--- src/rtl/tx_dll_beat_packer.sv ---
`timescale 1ns/1ps
// Packs DLL DWs (one per cycle) into 256-bit beats for the PHY TX framing write port.
// Latency: the DW closing a beat is accepted at edge t and written in the cycle right after edge t.
// Backpressure: i_Full holds the out beat, the fill stage may complete one more beat, then Ready drops.
module tx_dll_beat_packer #(
  parameter int DATA_WIDTH       = 256,
  parameter int PACKET_LENGTH    = 11,
  parameter int SYMBOL_PTR_WIDTH = 5
) (
  input  logic                        CLK,
  input  logic                        RST,
  input  logic                        i_EN,
  input  logic                        i_Soft_RST,
  input  logic                        i_Pkt_Valid,
  input  logic                        i_Pkt_SOP,
  input  logic                        i_Pkt_EOP,
  input  logic                        i_Pkt_Type,
  input  logic [PACKET_LENGTH-1:0]    i_Pkt_Length,
  input  logic [31:0]                 i_Pkt_Data,
  output logic                        o_Pkt_Ready,
  input  logic                        i_Full,
  output logic                        o_WR_EN,
  output logic                        o_SOP,
  output logic                        o_End_Valid,
  output logic                        o_Type,
  output logic [PACKET_LENGTH-1:0]    o_Length,
  output logic [SYMBOL_PTR_WIDTH-1:0] o_Last_Byte,
  output logic [0:DATA_WIDTH-1]       o_Data,
  output logic                        o_Proto_Err,
  output logic                        o_Len_Err
);
  localparam int SLOTS = DATA_WIDTH / 32;
  localparam int PTR_W = $clog2(SLOTS);

  typedef enum logic {S_IDLE, S_IN_PKT} state_t;
  state_t state_q, state_d;

  logic [0:DATA_WIDTH-1]       fill_data_q, fill_data_d, out_data_q, out_data_d, b_data, n_data;
  logic [PTR_W-1:0]            fill_ptr_q, fill_ptr_d, b_ptr;
  logic                        fill_sop_q, fill_sop_d, fill_end_q, fill_end_d, fill_cmpl_q, fill_cmpl_d;
  logic [SYMBOL_PTR_WIDTH-1:0] fill_lb_q, fill_lb_d, out_lb_q, out_lb_d, n_lb;
  logic                        out_v_q, out_v_d, out_sop_q, out_sop_d, out_end_q, out_end_d;
  logic                        out_type_q, out_type_d, pkt_type_q, pkt_type_d;
  logic [PACKET_LENGTH-1:0]    out_len_q, out_len_d, pkt_len_q, pkt_len_d, dw_cnt_q, dw_cnt_d;
  logic                        proto_err_q, proto_err_d, len_err_q, len_err_d;
  logic [PACKET_LENGTH-1:0]    cur_len, cnt_n;
  logic                        run, wr_en, out_free, ready, acc, drop, wr, held_mv;
  logic                        closing, direct, cur_type, n_sop, in_pkt;

  // State register of the packet-framing FSM
  always_ff @(posedge CLK or posedge RST) begin
    if (RST) state_q <= S_IDLE;
    else     state_q <= state_d;
  end

  // Next state: a packet opens on an accepted SOP without EOP and closes on an accepted EOP
  always_comb begin
    state_d = state_q;
    case (state_q)
      S_IDLE:   if (wr && i_Pkt_SOP && !i_Pkt_EOP) state_d = S_IN_PKT;
      S_IN_PKT: if (wr && i_Pkt_EOP)               state_d = S_IDLE;
      default:                                     state_d = S_IDLE;
    endcase
    if (i_Soft_RST) state_d = S_IDLE;
  end

  // FSM output decode
  always_comb begin
    in_pkt = (state_q == S_IN_PKT);
  end

  // Datapath: handshake, beat assembly, out-stage loading and sticky error flags
  always_comb begin
    run      = i_EN && !i_Soft_RST && !RST;
    wr_en    = out_v_q && !i_Full && run;
    out_free = !out_v_q || wr_en;
    ready    = run && !(fill_cmpl_q && !out_free);
    acc      = i_Pkt_Valid && ready;
    drop     = acc && (in_pkt ? i_Pkt_SOP : !i_Pkt_SOP);
    wr       = acc && !drop;
    held_mv  = run && fill_cmpl_q && out_free;

    // A held complete beat leaves this cycle, so a new DW starts a fresh beat at slot 0
    b_data = fill_cmpl_q ? '0 : fill_data_q;
    b_ptr  = fill_cmpl_q ? '0 : fill_ptr_q;
    n_data = b_data;
    for (int k = 0; k < SLOTS; k++) begin
      if (b_ptr == PTR_W'(k)) n_data[32*k +: 32] = i_Pkt_Data;
    end
    n_sop    = (!fill_cmpl_q && fill_sop_q) || i_Pkt_SOP;
    n_lb     = SYMBOL_PTR_WIDTH'({b_ptr, 2'b11});
    cur_type = i_Pkt_SOP ? i_Pkt_Type   : pkt_type_q;
    cur_len  = i_Pkt_SOP ? i_Pkt_Length : pkt_len_q;
    cnt_n    = i_Pkt_SOP ? PACKET_LENGTH'(1) : dw_cnt_q + 1'b1;
    closing  = wr && (i_Pkt_EOP || b_ptr == PTR_W'(SLOTS - 1));
    direct   = closing && !fill_cmpl_q && out_free;

    fill_data_d = fill_data_q;  fill_ptr_d = fill_ptr_q;   fill_sop_d  = fill_sop_q;
    fill_end_d  = fill_end_q;   fill_lb_d  = fill_lb_q;    fill_cmpl_d = fill_cmpl_q;
    out_v_d     = out_v_q;      out_data_d = out_data_q;   out_sop_d   = out_sop_q;
    out_end_d   = out_end_q;    out_type_d = out_type_q;   out_len_d   = out_len_q;
    out_lb_d    = out_lb_q;     pkt_type_d = pkt_type_q;   pkt_len_d   = pkt_len_q;
    dw_cnt_d    = dw_cnt_q;     proto_err_d = proto_err_q; len_err_d   = len_err_q;

    if (held_mv) begin
      // pkt attributes cannot have changed since this beat completed: Ready was low meanwhile
      out_v_d = 1'b1;  out_data_d = fill_data_q;  out_sop_d = fill_sop_q;  out_end_d = fill_end_q;
      out_lb_d = fill_lb_q;  out_type_d = pkt_type_q;  out_len_d = pkt_len_q;
      fill_data_d = '0;  fill_ptr_d = '0;  fill_sop_d = 1'b0;  fill_end_d = 1'b0;
      fill_lb_d = '0;  fill_cmpl_d = 1'b0;
    end else if (wr_en) begin
      out_v_d = 1'b0;
    end

    if (wr) begin
      dw_cnt_d = cnt_n;
      if (i_Pkt_SOP) begin
        pkt_type_d = i_Pkt_Type;
        pkt_len_d  = i_Pkt_Length;
      end
      if (direct) begin
        // Closing DW bypasses the fill register straight into a free out stage
        out_v_d = 1'b1;  out_data_d = n_data;  out_sop_d = n_sop;  out_end_d = i_Pkt_EOP;
        out_lb_d = n_lb;  out_type_d = cur_type;  out_len_d = cur_len;
        fill_data_d = '0;  fill_ptr_d = '0;  fill_sop_d = 1'b0;  fill_end_d = 1'b0;
        fill_lb_d = '0;  fill_cmpl_d = 1'b0;
      end else begin
        fill_data_d = n_data;  fill_sop_d = n_sop;  fill_end_d = i_Pkt_EOP && closing;
        fill_lb_d = n_lb;  fill_cmpl_d = closing;
        fill_ptr_d = closing ? '0 : b_ptr + 1'b1;
      end
    end

    if (drop || (wr && i_Pkt_SOP && i_Pkt_Length == '0)) proto_err_d = 1'b1;
    if (wr && i_Pkt_EOP && cnt_n != cur_len)             len_err_d   = 1'b1;

    if (i_Soft_RST) begin
      fill_data_d = '0;  fill_ptr_d = '0;  fill_sop_d = 1'b0;  fill_end_d = 1'b0;
      fill_lb_d = '0;  fill_cmpl_d = 1'b0;  out_v_d = 1'b0;  out_data_d = '0;
      out_sop_d = 1'b0;  out_end_d = 1'b0;  out_type_d = 1'b0;  out_len_d = '0;
      out_lb_d = '0;  pkt_type_d = 1'b0;  pkt_len_d = '0;  dw_cnt_d = '0;
      proto_err_d = 1'b0;  len_err_d = 1'b0;
    end
  end

  // Datapath registers
  always_ff @(posedge CLK or posedge RST) begin
    if (RST) begin
      fill_data_q <= '0;  fill_ptr_q <= '0;  fill_sop_q <= 1'b0;  fill_end_q <= 1'b0;
      fill_lb_q <= '0;  fill_cmpl_q <= 1'b0;  out_v_q <= 1'b0;  out_data_q <= '0;
      out_sop_q <= 1'b0;  out_end_q <= 1'b0;  out_type_q <= 1'b0;  out_len_q <= '0;
      out_lb_q <= '0;  pkt_type_q <= 1'b0;  pkt_len_q <= '0;  dw_cnt_q <= '0;
      proto_err_q <= 1'b0;  len_err_q <= 1'b0;
    end else begin
      fill_data_q <= fill_data_d;  fill_ptr_q <= fill_ptr_d;  fill_sop_q <= fill_sop_d;
      fill_end_q <= fill_end_d;  fill_lb_q <= fill_lb_d;  fill_cmpl_q <= fill_cmpl_d;
      out_v_q <= out_v_d;  out_data_q <= out_data_d;  out_sop_q <= out_sop_d;
      out_end_q <= out_end_d;  out_type_q <= out_type_d;  out_len_q <= out_len_d;
      out_lb_q <= out_lb_d;  pkt_type_q <= pkt_type_d;  pkt_len_q <= pkt_len_d;
      dw_cnt_q <= dw_cnt_d;  proto_err_q <= proto_err_d;  len_err_q <= len_err_d;
    end
  end

  assign o_Pkt_Ready = ready;
  assign o_WR_EN     = wr_en;
  assign o_SOP       = out_sop_q;
  assign o_End_Valid = out_end_q;
  assign o_Type      = out_type_q;
  assign o_Length    = out_len_q;
  assign o_Last_Byte = out_lb_q;
  assign o_Data      = out_data_q;
  assign o_Proto_Err = proto_err_q;
  assign o_Len_Err   = len_err_q;

endmodule
--- config.mk ---
export PLATFORM = asap7
export DESIGN_NAME = tx_dll_beat_packer
export DESIGN_NICKNAME = d
export VERILOG_FILES = /design/src/rtl/tx_dll_beat_packer.sv
export SDC_FILE = /design/constraint.sdc
export NUM_CORES = 2
export LEC_CHECK = 0
export ABC_AREA = 1
export CORE_MARGIN = 1
export CORE_UTILIZATION = 41
export CORNER = BC
export DETAILED_ROUTE_END_ITERATION = 8
export DONT_BUFFER_PORTS = 1
export GPL_TIMING_DRIVEN = 1
export PLACE_DENSITY = 0.66
export SYNTH_ARGS = -nofsm -noshare
export SYNTH_HDL_FRONTEND = slang
export SYNTH_SLANG_ARGS = --single-unit
--- constraint.sdc ---
# times in ps, capacitances in fF
create_clock -name CLK -period 4260 [get_ports CLK]
set_clock_uncertainty 5 [all_clocks]
set_input_delay 213 -clock CLK [delete_from_list [all_inputs] [get_ports CLK]]
set_output_delay 213 -clock CLK [all_outputs]
set_load 1 [all_outputs]
**Yosys cells after proc, flatten, opt, wreduce, memory -nomap -nowiden**

Cells that the tools add are included.

- Add/sub/neg operators: 2
- Equal/unequal tests: 8
- Multiplexer cells: 80
- Bitwise logic cells: 1
- Reduce and logical (&&, ||, !) cells: 41

Operators by type and width:

| operator | count |
|---|---|
| $mux W256 | 9 |
| $mux W32 | 8 |
| $mux W11 | 10 |
| $mux W5 | 8 |
| $mux W1 | 38 |
| $logic_and A1 B1 Y1 | 21 |
| $mux W3 | 6 |
| $eq A3 B3 Y1 const B | 4 |
| $add A11 B1 Y11 const B | 1 |
| $logic_not A11 Y1 | 1 |
| $ne A11 B11 Y1 | 1 |
| $logic_not A1 Y1 | 10 |
| $eq A3 B2 Y1 const B | 2 |
| $reduce_bool A2 Y1 | 3 |
| $logic_or A1 B1 Y1 | 4 |
| $add A3 B1 Y3 const B | 1 |
| $eq A3 B1 Y1 const B | 1 |
| $logic_not A3 Y1 | 1 |
| $reduce_bool A3 Y1 | 1 |
| $pmux W1 S2 | 1 |
| $not A1 Y1 | 1 |

- Flip-flop bits (word level): 569
- Bits of input ports: 52

**Longest topological paths before layout**

- Word-level depth: 19
- Depth in mapped cells: 13
- Gate-level depth less buffers: 13

**Least setup slack after synthesis**

Ideal clock, no wire load.

- Path kind: in2out
- Start: in RST
- End: out o_Pkt_Ready
- Data arrival time: 1606.5 ps
- Required time: 4042.0 ps
- Setup slack: 2435.5 ps
- Stages: 4
- Buffers on the path: 0
- Cells stage by stage: INVx1 -> AND3x4 -> AO21x1 -> OA21x2

- Cells in the longest elaborated chain, start to end: 8

RTL lines:

| element | line | source |
|---|---|---|
| start, declared | 11 | `input logic RST,` |
| $logic_not A1 Y1 (no source line) (*) | - |  |
| $logic_and A1 B1 Y1 (*) | 74 | `run = i_EN && !i_Soft_RST && !RST;` |
| $logic_and A1 B1 Y1 | 75 | `wr_en = out_v_q && !i_Full && run;` |
| $logic_or A1 B1 Y1 | 76 | `out_free = !out_v_q \|\| wr_en;` |
| $logic_not A1 Y1 | 77 | `ready = run && !(fill_cmpl_q && !out_free);` |
| $logic_and A1 B1 Y1 | 77 |  |
| $logic_not A1 Y1 | 77 |  |
| $logic_and A1 B1 Y1 (*) | 77 |  |
| end, declared | 20 | `output logic o_Pkt_Ready,` |

Every way passes the cells marked *; elsewhere a longest branch is shown, timed or not.

**Worst setup path in the final report**

- Start: in i_Soft_RST
- End: reg out_data_q, in the netlist o_Data[52]

- Cells in the longest elaborated chain, start to end: 19

RTL lines:

| element | line | source |
|---|---|---|
| start, declared | 13 | `input logic i_Soft_RST,` |
| $logic_not A1 Y1 (*) | 74 |  |
| $logic_and A1 B1 Y1 (*) (2 in series) | 74 |  |
| $logic_and A1 B1 Y1 | 75 |  |
| $logic_or A1 B1 Y1 | 76 |  |
| $logic_not A1 Y1 | 77 |  |
| $logic_and A1 B1 Y1 | 77 |  |
| $logic_not A1 Y1 | 77 |  |
| $logic_and A1 B1 Y1 (*) | 77 |  |
| net o_Pkt_Ready | 20 |  |
| [2 not listed] | - |  |
| $logic_not A1 Y1 | 80 | `wr = acc && !drop;` |
| $logic_and A1 B1 Y1 (*) | 80 |  |
| $logic_and A1 B1 Y1 | 95 | `closing = wr && (i_Pkt_EOP \|\| b_ptr == PTR_W'(SLOTS - 1));` |
| $logic_and A1 B1 Y1 (2 in series) | 96 | `direct = closing && !fill_cmpl_q && out_free;` |
| $mux W256 | 121 | `if (direct) begin` |
| $mux W256 (*) | 115 | `if (wr) begin` |
| $mux W256 (*) | 137 | `if (i_Soft_RST) begin` |
| net out_data_d (one bit) | 38 | `logic [0:DATA_WIDTH-1] fill_data_q, fill_data_d, out_data_q, out_data_d, b_data, n_data;` |
| end signal, assigned | 157 | `out_v_q <= out_v_d; out_data_q <= out_data_d; out_sop_q <= out_sop_d;` |
| end, declared | 38 |  |

Mark *: on every way through the listed nets, which the timed path passes. The rest lies on a longest branch.
A chain may end at the register's enable or synchronous reset.

==> impl_metrics.ini <==
[finish]
postLayoutCoreUtil = 0.436
layout_commonest_cell = AO21x1
layout_common_cells = AO21x1, INVx1, DFFASRHQNx1, TIEHIx1, OA21x2
syn_to_final_growth_pct = 5.34
antenna_cells = 0
fillers = 6018
drive_gt1_frac = 0.157
nets = 4148

[timing]
min_period_ps = 885
max_freq_mhz = 1130
grt_setup_unrepaired = false
setup-violations-final = 0
maxSlewViolCount = 64
slew_headroom = -0.109
timing.final.crit_share = 0.208
hold_viol_final = 0
worstMarginPinSlew_ps = 355
tns_ps = 0

[logic_synthesis]
syn_inst = 3814
synth_area_leaders = DFFASRHQNx1, AO21x1, OA21x2, AND3x1, AOI21x1
ys.warnings.count = 1
yosysUniqueCellTypes = 32
synth-seq-cells = 568
synth_top_cell_area_share = 0.439
syn_area_per_cell_um2 = 0.129
seq_area_frac_synth = 0.439
yosysTopAreaCell = DFFASRHQNx1
syn_area_um2 = 491

[hold_path]
hold_end = fill_lb_q[2]
min_from = fill_lb_q[2]
hold_class = flip-flop to flip-flop
holdPathStages = 1

[pwr]
leakage_nw = 277
power_density_nw_per_um2 = 600
vdd_drop_max_v = 0.000317

[drt]
m2_length_mm = 4.96
drtIter0Drc = 1019
routedWlPerCell_um = 3.24
route.antenna.remaining_nets = 0
drc_errors = 0
wl_m3_mm = 6.92
wirelength_mm = 14.4
wl_m4_mm = 2.19
firstDrtPassIters = 4
post_drt_via_cell_ratio = 8.57
vias = 38000

[setup_path]
r2r_slack_ps = 3618
startpoint_type = input pin
cp-end-kind = flip-flop
worst_r2r_endpoint = o_Data[52]
worstPathMaxFanout = 112
rr_worst_depth = 10
worstPathRequired_ps = 4311
r2r-start = fill_ptr_q[0]
path_class = input pin to flip-flop
cp.arrival_ps = 936

[run_status]
violations = max-slew violations
status = finished, violations left

[global_route]
grt_max_degree = 149
grt_pass1_wl_mm = 20.6
grt_pass1_vias = 32800
grt.total_usage = 0.124
grt_remaining_overflow = 0

[clocking]
cts.path.max_buffers = 3
ctsHoldBuffers = 0
post_cts_resize_count = 0
ctsHtreeMaxLevel = 2
clk_pin_slew_ps = 15
cts.sinks = 568
cts_tree = done
clockRootBuffer = BUFx8
cts_buffers = 34
clk-insertion-delay-late_ps = 75
post-cts-setup-buffers = 0

[die]
coreArea_um2 = 1190
start_util = 0.414
die_area_um2 = 1340
io_pins = 331
die_x_um = 36.6
die_y_um = 36.6
num_rows = 127

[flow_run]
cap_violations = 0

[place]
dpl.hpwl_mm = 8.06
portBuffers = 0
gp_congestion = 0.562
-- cell families (layout without fill, tap and decap cells) --
group | count (synthesis) | after routing | share of synthesized area
compound gates | 1669 | 1669 | 0.335
buf+inv | 933 | 672 | 0.108
xor+xnor | 6 | 6 | 0.00196
simple gates | 637 | 637 | 0.116
flops | 568 | 568 | 0.439
other cells | 1 | 568 | 0.0000891
-- area by class of cell --
type	instances	area (um2)	share of cell area
clock buffer	48	13.0	0.0251
clock inverter	12	1.81	0.00350
inverter	580	25.6	0.0494
multi-input combinational	2312	222	0.430
sequential	568	215	0.417
tap	318	9.27	0.0179
tie	568	24.8	0.0481
timing repair buffer	32	4.67	0.00903
-- flip-flops by register name, indices dropped and copies added (netlist names) --
signal       flops
o_SOP            1
pkt_len_q       11
fill_sop_q       1
o_Data         256
fill_ptr_q       3
dw_cnt_q        11
pkt_type_q       1
o_Type           1
o_Len_Err        1
out_v_q          1
fill_lb_q        4
o_Last_Byte      5
o_Proto_Err      1
fill_data_q    256
fill_cmpl_q      1
in_pkt           1
o_End_Valid      1
o_Length        11
fill_end_q       1
-- power breakdown --
part	total, mW	switching [mW]	internal, mW
clock network	0.166	0.0786	0.0876
registers	0.113	0.00127	0.112
logic	0.0307	0.0232	0.00729
-- synthesized netlist by cell type --
master / n
DFFASRHQNx1: 568
AO21x1: 795
NAND2x1: 37
INVx2: 3
NOR2x2: 3
AND5x1: 1
NOR2x1: 53
AND3x4: 1
OAI22x1: 19
XOR2x2: 5
INVx3: 1
BUFx4: 2
BUFx2: 259
AND2x2: 6
BUFx3: 81
INVx4: 1
TIEHIx1: 1
NOR3x1: 4
NAND2x2: 3
NAND3x1: 3
INVx1: 575
BUFx6f: 6
XNOR2x2: 1
OAI21x1: 36
AOI211x1: 1
AOI21x1: 282
OA211x2: 1
BUFx5: 5
OR3x2: 1
OA21x2: 527
AO22x1: 8
AND3x1: 525
-- critical path, stage by stage --
cell and delay, ps:
BUFx24 38, INVx4 58, AND3x4 34, AO21x2 23, OA21x2 23, AND3x4 45
NAND2x2 55, BUFx6f 45, BUFx6f 61, AOI21x1 32, OA21x2 20
-- through the flow --
stage               total power [mW]  setup slack [ps]  cell area [um2]  instances  hold slack, ps
floorplan                      0.145              2435              516       4381            32.9
global placement               0.146              3411              502       4377            34.3
detailed placement             0.146              3402              502       4377            34.7
CTS                            0.310              3483              517       4437            34.9
global route                   0.317              3415              517       4438            36.1
finish                         0.310              3375              517       4438            34.8
-- layer usage --
layer / up-vias / part of all wire / global-route usage
M1: 12800 / - / -
M2: 21700 / 0.35 / 0.289
M3: 3292 / 0.48 / 0.249
M4: 296 / 0.15 / 0.0503
M5: 0 / 0.021 / 0.0177
M6: 0 / 0 / 0
M7: - / 0 / 0
-- worst max-delay path by stage --
stage	start	end	slack [ps]	cells after the start
4_1_cts	i_Soft_RST	o_Data[138]	3483	12
3_5_place_dp	i_Soft_RST	o_Data[138]	3402	12
3_3_place_gp	i_Soft_RST	o_Data[133]	3411	12
5_1_grt	i_Soft_RST	o_Data[175]	3415	11
2_1_floorplan	RST	o_Pkt_Ready	2435	4
6_report	i_Soft_RST	o_Data[52]	3375	11
(Power assumes the default switching activity.)
